**src/rtl/vram_arbiter.sv**
```systemverilog
// Shares the 4096x8 character buffer RAM between CPU MMIO and VGA scan-out.
// Latency: grant is combinational, read data returns 2 cycles after the grant.
// Backpressure: a requester holds req until its gnt; scan-out wins, CPU gets a slot within MAX_STREAK.
//
// Ports:
//   clock, reset                     system clock, synchronous active-high reset
//   cpu_req/we/addr/wdata -> cpu_gnt CPU MMIO request and same-cycle accept
//   cpu_rvalid, cpu_rdata            CPU read response (pulse + held data)
//   vga_req/addr -> vga_gnt          scan-out fetch request and same-cycle accept
//   vga_rvalid, vga_rdata            scan-out read response (pulse + held data)
//   ram_en/we/addr/wdata, ram_rdata  single-port RAM interface, rdata one cycle after ram_en
//   stall_clr, stall_cnt             saturating count of cycles the CPU waited
module vram_arbiter #(
   parameter int ADDR_W     = 12,
   parameter int DATA_W     = 8,
   parameter int MAX_STREAK = 4,
   parameter int STALL_W    = 16
) (
   input  logic              clock,
   input  logic              reset,
   input  logic              cpu_req,
   input  logic              cpu_we,
   input  logic [ADDR_W-1:0] cpu_addr,
   input  logic [DATA_W-1:0] cpu_wdata,
   output logic              cpu_gnt,
   output logic              cpu_rvalid,
   output logic [DATA_W-1:0] cpu_rdata,
   input  logic              vga_req,
   input  logic [ADDR_W-1:0] vga_addr,
   output logic              vga_gnt,
   output logic              vga_rvalid,
   output logic [DATA_W-1:0] vga_rdata,
   output logic              ram_en,
   output logic              ram_we,
   output logic [ADDR_W-1:0] ram_addr,
   output logic [DATA_W-1:0] ram_wdata,
   input  logic [DATA_W-1:0] ram_rdata,
   input  logic              stall_clr,
   output logic [STALL_W-1:0] stall_cnt
);

   localparam logic [3:0] STREAK_MAX = 4'(MAX_STREAK);

   // Consecutive VGA grants taken while the CPU was waiting.
   logic [3:0] streak;
   logic       streak_full;

   // Response tag for the read issued last cycle; ram_rdata belongs to it now.
   logic tag_vld;
   logic tag_cpu;

   assign streak_full = (streak == STREAK_MAX);

   // Scan-out wins unless the CPU has already yielded MAX_STREAK slots in a row.
   always_comb begin
      cpu_gnt = 1'b0;
      vga_gnt = 1'b0;
      if (!reset) begin
         if (cpu_req && (!vga_req || streak_full)) begin
            cpu_gnt = 1'b1;
         end else if (vga_req) begin
            vga_gnt = 1'b1;
         end
      end
   end

   assign ram_en    = cpu_gnt | vga_gnt;
   assign ram_we    = cpu_gnt & cpu_we;
   assign ram_wdata = cpu_wdata;

   always_comb begin
      ram_addr = '0;
      if (cpu_gnt) begin
         ram_addr = cpu_addr;
      end else if (vga_gnt) begin
         ram_addr = vga_addr;
      end
   end

   always_ff @(posedge clock) begin
      if (reset) begin
         streak     <= 4'd0;
         tag_vld    <= 1'b0;
         tag_cpu    <= 1'b0;
         cpu_rvalid <= 1'b0;
         vga_rvalid <= 1'b0;
         cpu_rdata  <= '0;
         vga_rdata  <= '0;
         stall_cnt  <= '0;
      end else begin
         // A CPU grant or a withdrawn CPU request ends the streak.
         if (cpu_gnt || !cpu_req) begin
            streak <= 4'd0;
         end else if (vga_gnt && !streak_full) begin
            streak <= streak + 4'd1;
         end

         // Writes produce no response, so only reads enter the pipeline.
         tag_vld <= ram_en & ~ram_we;
         tag_cpu <= cpu_gnt;

         cpu_rvalid <= tag_vld & tag_cpu;
         vga_rvalid <= tag_vld & ~tag_cpu;
         if (tag_vld && tag_cpu) begin
            cpu_rdata <= ram_rdata;
         end
         if (tag_vld && !tag_cpu) begin
            vga_rdata <= ram_rdata;
         end

         if (stall_clr) begin
            stall_cnt <= '0;
         end else if (cpu_req && !cpu_gnt && (stall_cnt != {STALL_W{1'b1}})) begin
            stall_cnt <= stall_cnt + 1'b1;
         end
      end
   end

endmodule

```
**config.mk**
```make
export PLATFORM = ihp-sg13g2
export DESIGN_NAME = vram_arbiter
export DESIGN_NICKNAME = d
export VERILOG_FILES = /design/src/rtl/vram_arbiter.sv
export SDC_FILE = /design/constraint.sdc
export NUM_CORES = 1
export LEC_CHECK = 0
export BUFFER_PORTS_ARGS = -buffer_cell sg13g2_buf_2
export CAP_MARGIN = 20
export CORE_MARGIN = 30
export CORE_UTILIZATION = 48
export CTS_BUF_LIST = sg13g2_buf_16
export CTS_CLUSTER_SIZE = 6
export DETAILED_ROUTE_END_ITERATION = 8
export PLACE_DENSITY = 0.82
export SYNTH_ARGS = -nofsm -noshare
export SYNTH_HDL_FRONTEND = slang
export SYNTH_SLANG_ARGS = --single-unit
export TNS_END_PERCENT = 5
```
**constraint.sdc**
```tcl
create_clock -name clock -period 1.8 [get_ports clock]
set_input_delay 0.36 -clock clock [delete_from_list [all_inputs] [get_ports clock]]
set_output_delay 0.36 -clock clock [all_outputs]
set_load 0.02 [all_outputs]
```
==> results.toml, run 1 <==
[die]
design.core.area_mm2 = 0.00768
tap_cells = 0
die_w_um = 149
dieArea_mm2 = 0.0222
num_io_pins = 104
fp.dieH_um = 149
start_util_pct = 49.5
row_count = 23

[flow_run]
maxCapViolations = 0

[timing]
fin_ws_ns = 0.170
finalSetupViolCount = 0
fmax_ghz = 0.613
period_share_pct = 90.6
drv_fanout = 0
rsz0062_at_grt = "no"
finalHoldViolCount = 0
setup_tns_ns = 0
tightest_slew_ns = 0.373
drv_slew = 0
skew_ns = 0.00222
relSlewSlack_pct = 85.1
period_needed_ns = 1.63

[placed_design]
dp_slack_ns = 0.204
dpl_cell_area_mm2 = 0.00486
place.port_buffers = 87
gp_congestion = 0.521
dp_hpwl_um = 7770

[critical_path]
ff2ff_path_depth = 6
crit_chain = "nand2b_1 > o21ai_1 > and2_1 > buf_2 > a22oi_1 > inv_1 > buf_2"
reg2reg_to = "stall_cnt[7]"
path_class = "reg2out"
slowest_delay_ns = 0.20
crit_path_start = "streak[1]"
ff2ff_setup_slack_ns = 0.29
worst_ep_required_time_ns = 1.44
start_kind = "flip-flop"
rr_startpoint = "stall_cnt[5]"
end_kind = "output port"
cp_max_fo = 8
cpMaxStageDelayCell = "dfrbpq_1"
cpMostUsedCell = "buf_2"
arrival_ns = 1.27

[cts]
path_clk_slew_ns = 0.02
cts_tree = "done"
cts-root-buf = "buf_16"
clock_latency_ns = 0.16
cts_buffer_depth = 2
ctsResizeCount = 0
cts_setup_buffers = 0
htreeDepth = 3
cts_hold_buf = 0
clock-sinks = 40
numCtsBuffers = 9

[detailed_routing]
dr_total_vias = 2018
antenna_left = 0
wl_metal2_um = 5530
wl_metal4_um = 171
drtPass1Iterations = 4
drt_wl_total_um = 9310
drtIter0Drc = 142
wire_per_inst_um = 24.8
drcViolationCount = 0
route.metal3.wl_um = 3610
avgViaCountPerCell = 5.38

[grt]
grt_max_degree = 9
grt_first_pass_wirelength_um = 13800
grt_pass1_vias = 2013
antenna_found_initial = 0
track_usage_pct = 5.75
gr-total-overflow = 0

[finish]
drive_above_1_share_pct = 27.7
insertedDiodeCount = 0
final_area_mm2 = 0.00527
nets = 423
fin_util_pct = 68.6
area_growth_syn_to_layout_pct = 38.7
fillers = 379

[synthesis]
yosysSeqAreaShare_pct = 51.6
synth-seq-cells = 40
syn_area_mm2 = 0.00380
syn_area_per_cell_um2 = 15.7
yosysTopAreaCell = "dfrbpq_1"
synth_top_area_share_pct = 51.6
syn_inst = 242
ys_warn_count = 1
synthTopCellsByArea = "dfrbpq_1 52%, nand2_1 7.3%, a21oi_1 5.5%"
yosysUniqueCellTypes = 25

[status]
outcome = "completed"

[worst_hold_path]
min_to = "cpu_rdata[6]"
hold_class = "reg2reg"
hold_path_startpoint = "cpu_rdata[6]"
min_path_cells = 2

[power]
p_leak_nw = 182
peakVddDrop_mv = 5.31
power_density_mw_per_mm2 = 453
==> stage by stage <==
stage / total power, mW / hold slack, ns / std cells
5_1_grt: 2.45 / 0.307 / 375
6_report: 2.39 / 0.293 / 375
2_1_floorplan: 1.33 / 0.279 / 281
3_3_place_gp: 1.39 / 0.285 / 366
3_5_place_dp: 1.39 / 0.290 / 366
4_1_cts: 2.40 / 0.296 / 375
==> worst max path at each step <==
stage / end / slack, ns / cells after the start
detailed placement: ram_addr[3] / 0.20 / 7
CTS: ram_addr[3] / 0.11 / 7
global route: ram_addr[3] / 0.05 / 7
finish: ram_addr[3] / 0.17 / 7
floorplan: ram_addr[10] / 0.34 / 6
global placement: ram_addr[9] / 0.27 / 7
==> power breakdown <==
group	total (mW)	internal, mW	switching (mW)
clock network	1.00	0.725	0.277
registers	1.24	1.23	0.00738
logic	0.150	0.0600	0.0903
==> cell type report <==
type                       count  area (µm²)  share of cell area, %
clock buffer                   9         408                   7.75
sequential                    40        1960                   37.2
timing repair buffer         104         914                   17.4
inverter                      18        98.0                   1.86
multi-input combinational    164        1590                   30.3
tie                           40         290                   5.51
==> metal layers <==
metal	track usage (%)	share of wire (%)
Metal5	0	0
Metal4	0	1.8
Metal3	7.90	39
Metal2	16.0	59
==> worst max-delay path, delay by kind of cell (launching register included) <==
kind | cells | cell delay [ns]
buf+inv | 3 | 0.30
compound gates | 2 | 0.26
simple gates | 2 | 0.34
flops | 1 | 0.20
==> cell usage in the layout, fill, tap and decap left out, drive strengths merged, types with 6 or more instances in the layout <==
master,n
tiehi,40
inv,18
a21o,6
xnor2,10
nor2,21
a22oi,13
buf,113
a21oi,26
nand3,7
nand2,38
a221oi,9
and2,8
dfrbpq,40
==> cell usage after synthesis (all sizes together) <==
cell type  instances
and2               8
nand4              4
or3                2
buf               19
nor2b              2
nor4               1
tiehi              1
a21o               6
nor3               2
nand2b             5
a221oi             9
nor2              21
inv               18
and4               1
xor2               2
a22oi             13
xnor2             10
dfrbpq            40
nand2             38
o21ai              4
a21oi             26
nand3              7
or2                3
==> registers in the layout, summed over array words and instances (netlist names) <==
register,count
vga_rvalid,1
stall_cnt,16
streak,4
vga_rdata,8
cpu_rdata,8
tag_vld,1
tag_cpu,1
cpu_rvalid,1
==> logic make-up (layout without fill, tap and decap cells) <==
family | count (synthesis) | after routing | synth area share [%]
simple gates | 94 | 94 | 20.6
compound gates | 58 | 58 | 16.8
flops | 40 | 40 | 51.6
buf+inv | 37 | 131 | 6.21
xor+xnor | 12 | 12 | 4.59
other cells | 1 | 40 | 0.191
(Power assumes the default switching activity.)
==> run 2: changes to the inputs <==
--- a/config.mk
+++ b/config.mk
@@ -6,13 +6,14 @@
 export NUM_CORES = 1
 export LEC_CHECK = 0
 export BUFFER_PORTS_ARGS = -buffer_cell sg13g2_buf_2
-export CAP_MARGIN = 20
+export CAP_MARGIN = 5
 export CORE_MARGIN = 30
 export CORE_UTILIZATION = 48
 export CTS_BUF_LIST = sg13g2_buf_16
 export CTS_CLUSTER_SIZE = 6
 export DETAILED_ROUTE_END_ITERATION = 8
 export PLACE_DENSITY = 0.82
+export REMOVE_ABC_BUFFERS = 1
 export SYNTH_ARGS = -nofsm -noshare
 export SYNTH_HDL_FRONTEND = slang
 export SYNTH_SLANG_ARGS = --single-unit
==> run 2 against run 1 <==
Global-route usage fell by 0.23 points. Sequential power about the same. Critical path type unchanged. Wire length is 2.5% lower. Die area stayed put. First-iteration DRC count down 36%. Critical endpoint unchanged. Clock power barely moved. Largest power group unchanged.
==> results.toml, run 2 (synthesis gave the netlist of run 1 again) <==
[status]
outcome = "completed"

[cts]
clock_latency_ns = 0.16
path_clk_slew_ns = 0.02
numCtsBuffers = 9
cts_hold_buf = 0
cts_buffer_depth = 2
clock-sinks = 40
cts-root-buf = "buf_16"
cts_setup_buffers = 0
cts_tree = "done"
ctsResizeCount = 0
htreeDepth = 3

[critical_path]
start_kind = "flip-flop"
cp_max_fo = 7
end_kind = "output port"
worst_ep_required_time_ns = 1.44
ff2ff_path_depth = 6
arrival_ns = 1.25
path_class = "reg2out"

[grt]
grt_max_degree = 9
grt_first_pass_wirelength_um = 13500
gr-total-overflow = 0
track_usage_pct = 5.52
grt_pass1_vias = 1996
antenna_found_initial = 0

[finish]
nets = 424
final_area_mm2 = 0.00527
drive_above_1_share_pct = 27.4
top_regs = "stall_cnt (16), cpu_rdata (8), vga_rdata (8)"
stdcell_count = 376
final_cell_mix = "87 x buf_2, 40 x dfrbpq_1, 40 x tiehi"
final_common_cell = "buf_2"
largest_register_ffs = 16
fillers = 408
insertedDiodeCount = 0
area_growth_syn_to_layout_pct = 38.8
top_register = "stall_cnt"

[power]
p_int_mw = 2.01
clkPwrFrac_pct = 41.8
power_density_mw_per_mm2 = 451
p_leak_nw = 176
power_frac_seq_pct = 51.9
peakVddDrop_mv = 3.98
combPwrFrac_pct = 6.3
switching_share_pct = 15.4
power.total_mw = 2.38
net-switching-power_uw = 367

[placed_design]
place.port_buffers = 87
dp.cells = 367
dpl_cell_area_mm2 = 0.00486
dp_hpwl_um = 7650
gp_congestion = 0.548

[timing]
drv_slew = 0
drv_fanout = 0
setup_tns_ns = 0
tightest_slew_ns = 0.316
rsz0062_at_grt = "no"
finalSetupViolCount = 0
skew_ns = 0.00342
period_share_pct = 89.4
period_needed_ns = 1.61
finalHoldViolCount = 0
relSlewSlack_pct = 87.4
fmax_ghz = 0.621

[die]
tap_cells = 0
start_util_pct = 49.5
row_count = 23
die_w_um = 149
design.core.area_mm2 = 0.00768
dieArea_mm2 = 0.0222
fp.dieH_um = 149
num_io_pins = 104

[detailed_routing]
wire_per_inst_um = 24.1
drtIter0Drc = 91
avgViaCountPerCell = 5.23
drt_wl_total_um = 9070
drtPass1Iterations = 4
dr_total_vias = 1966
antenna_left = 0
drcViolationCount = 0

[worst_hold_path]
hold_class = "reg2reg"
min_path_cells = 2

[flow_run]
maxCapViolations = 0
==> run 2: worst max-delay path: stages, from the launching register on <==
cell and delay (ns):
dfrbpq_1 0.20, nand2b_1 0.13, o21ai_1 0.15, and2_1 0.18
buf_1 0.16, a22oi_1 0.11, inv_1 0.05, buf_2 0.11
==> run 2: worst paths after layout <==
check	to	start	slack [ns]
worst max register to register	stall_cnt[7]	stall_cnt[5]	0.40
worst max-delay path	ram_addr[3]	streak[1]	0.19
worst min-delay path	cpu_rdata[6]	cpu_rdata[6]	0.29
worst min register to register	cpu_rdata[6]	cpu_rdata[6]	0.29
==> run 2: power by group through the flow <==
| stage | Combinational, mW | Sequential, mW | Clock (mW) |
|---|---|---|---|
| finish | 0.149 | 1.24 | 0.996 |
| global route | 0.165 | 1.24 | 1.04 |
| CTS | 0.149 | 1.23 | 1.01 |
| global placement | 0.145 | 1.24 | 0 |
| floorplan | 0.0620 | 1.25 | 0 |
| detailed placement | 0.148 | 1.24 | 0 |
==> run 2: stage by stage <==
stage | hold WS (ns) | utilization, % | setup slack, ns
2_1_floorplan | 0.279 | - | 0.363
3_3_place_gp | 0.286 | 63.3 | 0.326
3_5_place_dp | 0.288 | 63.3 | 0.255
4_1_cts | 0.295 | 68.6 | 0.184
5_1_grt | 0.307 | 68.6 | 0.0830
6_report | 0.291 | 68.6 | 0.191
==> run 2: layout make-up <==
type                    instances  area [µm²]  area share [%]
clock buffers                   9         408            7.75
flip-flops and latches         40        1960            37.2
multi-input cells             164        1590            30.3
inverters                      18        98.0            1.86
repair buffers                105         920            17.5
tie cells                      40         290            5.51
==> run 2: per-layer routing <==
metal   vias to the layer above  global-route usage, %  wire, µm
Metal1                     1077                      -         -
Metal2                      862                   14.8      5310
Metal3                       27                   8.06      3640
Metal4                        0                      0       126
Metal5                        -                      0         0
==> run 3: changes to the inputs <==
--- a/config.mk
+++ b/config.mk
@@ -8,11 +8,11 @@
 export BUFFER_PORTS_ARGS = -buffer_cell sg13g2_buf_2
 export CAP_MARGIN = 5
 export CORE_MARGIN = 30
-export CORE_UTILIZATION = 48
+export CORE_UTILIZATION = 40
 export CTS_BUF_LIST = sg13g2_buf_16
 export CTS_CLUSTER_SIZE = 6
 export DETAILED_ROUTE_END_ITERATION = 8
-export PLACE_DENSITY = 0.82
+export PLACE_DENSITY = 0.69
 export REMOVE_ABC_BUFFERS = 1
 export SYNTH_ARGS = -nofsm -noshare
 export SYNTH_HDL_FRONTEND = slang
==> run 3 against run 2 <==
Largest cell class unchanged. Hold slack gained 0.0035 ns. Combinational power about the same. Critical endpoint is now ram_addr[0]. Final cell count shrank 0.27%. Critical path depth unchanged. Sequential power is essentially flat. Clock-buffer cell count is the same. Non-clock buffer count fell by 1.
==> results.toml, run 3 (synthesis gave the netlist of run 1 again) <==
[die]
dieArea_mm2 = 0.0248
die_w_um = 157
design.core.area_mm2 = 0.00916
tap_cells = 0
fp.dieH_um = 157
row_count = 25
num_io_pins = 104
start_util_pct = 41.4

[finish]
regArea_mm2 = 0.00196
largest_register_ffs = 16
drive_above_1_share_pct = 27.5
top_register = "stall_cnt"
fin_util_pct = 57.4
multi_input_area_mm2 = 0.00159
insertedDiodeCount = 0
final_cell_mix = "87 x buf_2, 40 x dfrbpq_1, 40 x tiehi"
nets = 423
top_regs = "stall_cnt (16), cpu_rdata (8), vga_rdata (8)"
area_growth_syn_to_layout_pct = 38.6
final_common_cell = "buf_2"
fillers = 527

[placed_design]
dp_hpwl_um = 7670
gp_congestion = 0.556
place.port_buffers = 87

[timing]
drv_slew = 0
finalHoldViolCount = 0
skew_ns = 0.00279
fin_hold_ws_ns = 0.294
period_needed_ns = 1.65
setup_tns_ns = 0
tightest_slew_ns = 0.340
relSlewSlack_pct = 86.4
finalSetupViolCount = 0
fmax_ghz = 0.605
rsz0062_at_grt = "no"
drv_fanout = 0
period_share_pct = 91.9

[grt]
antenna_found_initial = 0
grt_max_degree = 9
grt_pass1_vias = 2014
gr-total-overflow = 0
grt_first_pass_wirelength_um = 13600
track_usage_pct = 5.05

[cts]
cts_hold_buf = 0
numCtsBuffers = 9
ctsResizeCount = 0
path_clk_slew_ns = 0.02
cts_buffer_depth = 2
clock-sinks = 40
cts-root-buf = "buf_16"
cts_tree = "done"
clock_latency_ns = 0.16
cts_setup_buffers = 0
htreeDepth = 3

[critical_path]
slowest_delay_ns = 0.21
worst-path-buf-inv = 3
path_class = "reg2out"
cp_max_fo = 8
ff2ff_setup_slack_ns = 0.33
start_kind = "flip-flop"
arrival_ns = 1.29
reg2reg_to = "stall_cnt[7]"
worst_ep_required_time_ns = 1.44
ff2ff_path_depth = 6
cp.depth = 7
cpMaxStageDelayCell = "dfrbpq_1"
cp_top_family = "simple AND/OR/NAND/NOR gates"
end_kind = "output port"
rr_startpoint = "stall_cnt[5]"
crit_chain = "or2_1 > o21ai_1 > and2_1 > buf_1 > a22oi_1 > inv_1 > buf_2"

[worst_hold_path]
hold_class = "reg2reg"
hold_path_startpoint = "cpu_rdata[2]"
min_path_cells = 2
min_to = "cpu_rdata[2]"

[detailed_routing]
drtPass1Iterations = 4
wl_metal2_um = 4930
drtIter0Drc = 143
drcViolationCount = 0
dr_total_vias = 1941
wire_per_inst_um = 24.3
drt_wl_total_um = 9120
wl_metal4_um = 65
route.metal3.wl_um = 4120
antenna_left = 0
avgViaCountPerCell = 5.18

[power]
p_leak_nw = 268
peakVddDrop_mv = 4.81
power_density_mw_per_mm2 = 453
power.total_mw = 2.38

[flow_run]
maxCapViolations = 0

[status]
outcome = "completed"
[run 3: cell types whose count changed in the layout (fill, tap and decap cells not counted)]
cell   delta
buf_1     -1
[run 3: final cells by class]
type / count / share of cell area, %
clock buffer: 9 / 7.76
tie: 40 / 5.52
sequential: 40 / 37.2
timing repair buffer: 104 / 17.3
inverter: 18 / 1.86
multi-input combinational: 164 / 30.3
[run 3: power breakdown]
part / total [mW] / internal [mW] / switching, mW
registers: 1.23 / 1.23 / 0.00703
logic: 0.148 / 0.0598 / 0.0883
clock network: 1.00 / 0.725 / 0.275
total: 2.38 / 2.01 / 0.371
[run 3: worst reg2reg max path: cells and delay by family (launching register included)]
family	cells	stage delay [ns]
flops	1	0.23
buf+inv	1	0.20
simple gates	2	0.52
compound gates	3	0.39
[run 3: metal layers]
metal   global-route usage [%]  vias to the layer above  share of wire (%)
Metal5                       0                        -                  0
Metal4                       0                        0               0.71
Metal3                    7.99                       14                 45
Metal1                       -                     1070                  -
Metal2                    12.7                      857                 54
[run 3: worst max-delay path by stage]
stage                          from           to  slack [ns]
after floorplan               reset  ram_addr[0]        0.36
after global placement      cpu_req  ram_addr[7]        0.26
after detailed placement    cpu_req  ram_addr[0]        0.21
after CTS                 streak[0]  ram_addr[0]        0.12
after global routing      streak[1]  ram_addr[3]        0.03
final                     streak[0]  ram_addr[0]        0.15
[run 3: stage by stage]
stage | std cells | setup slack, ns | cell area, µm²
2_1_floorplan | 262 | 0.363 | 3940
3_3_place_gp | 366 | 0.261 | 4860
3_5_place_dp | 366 | 0.210 | 4860
4_1_cts | 375 | 0.124 | 5260
5_1_grt | 375 | 0.0325 | 5260
6_report | 375 | 0.146 | 5260
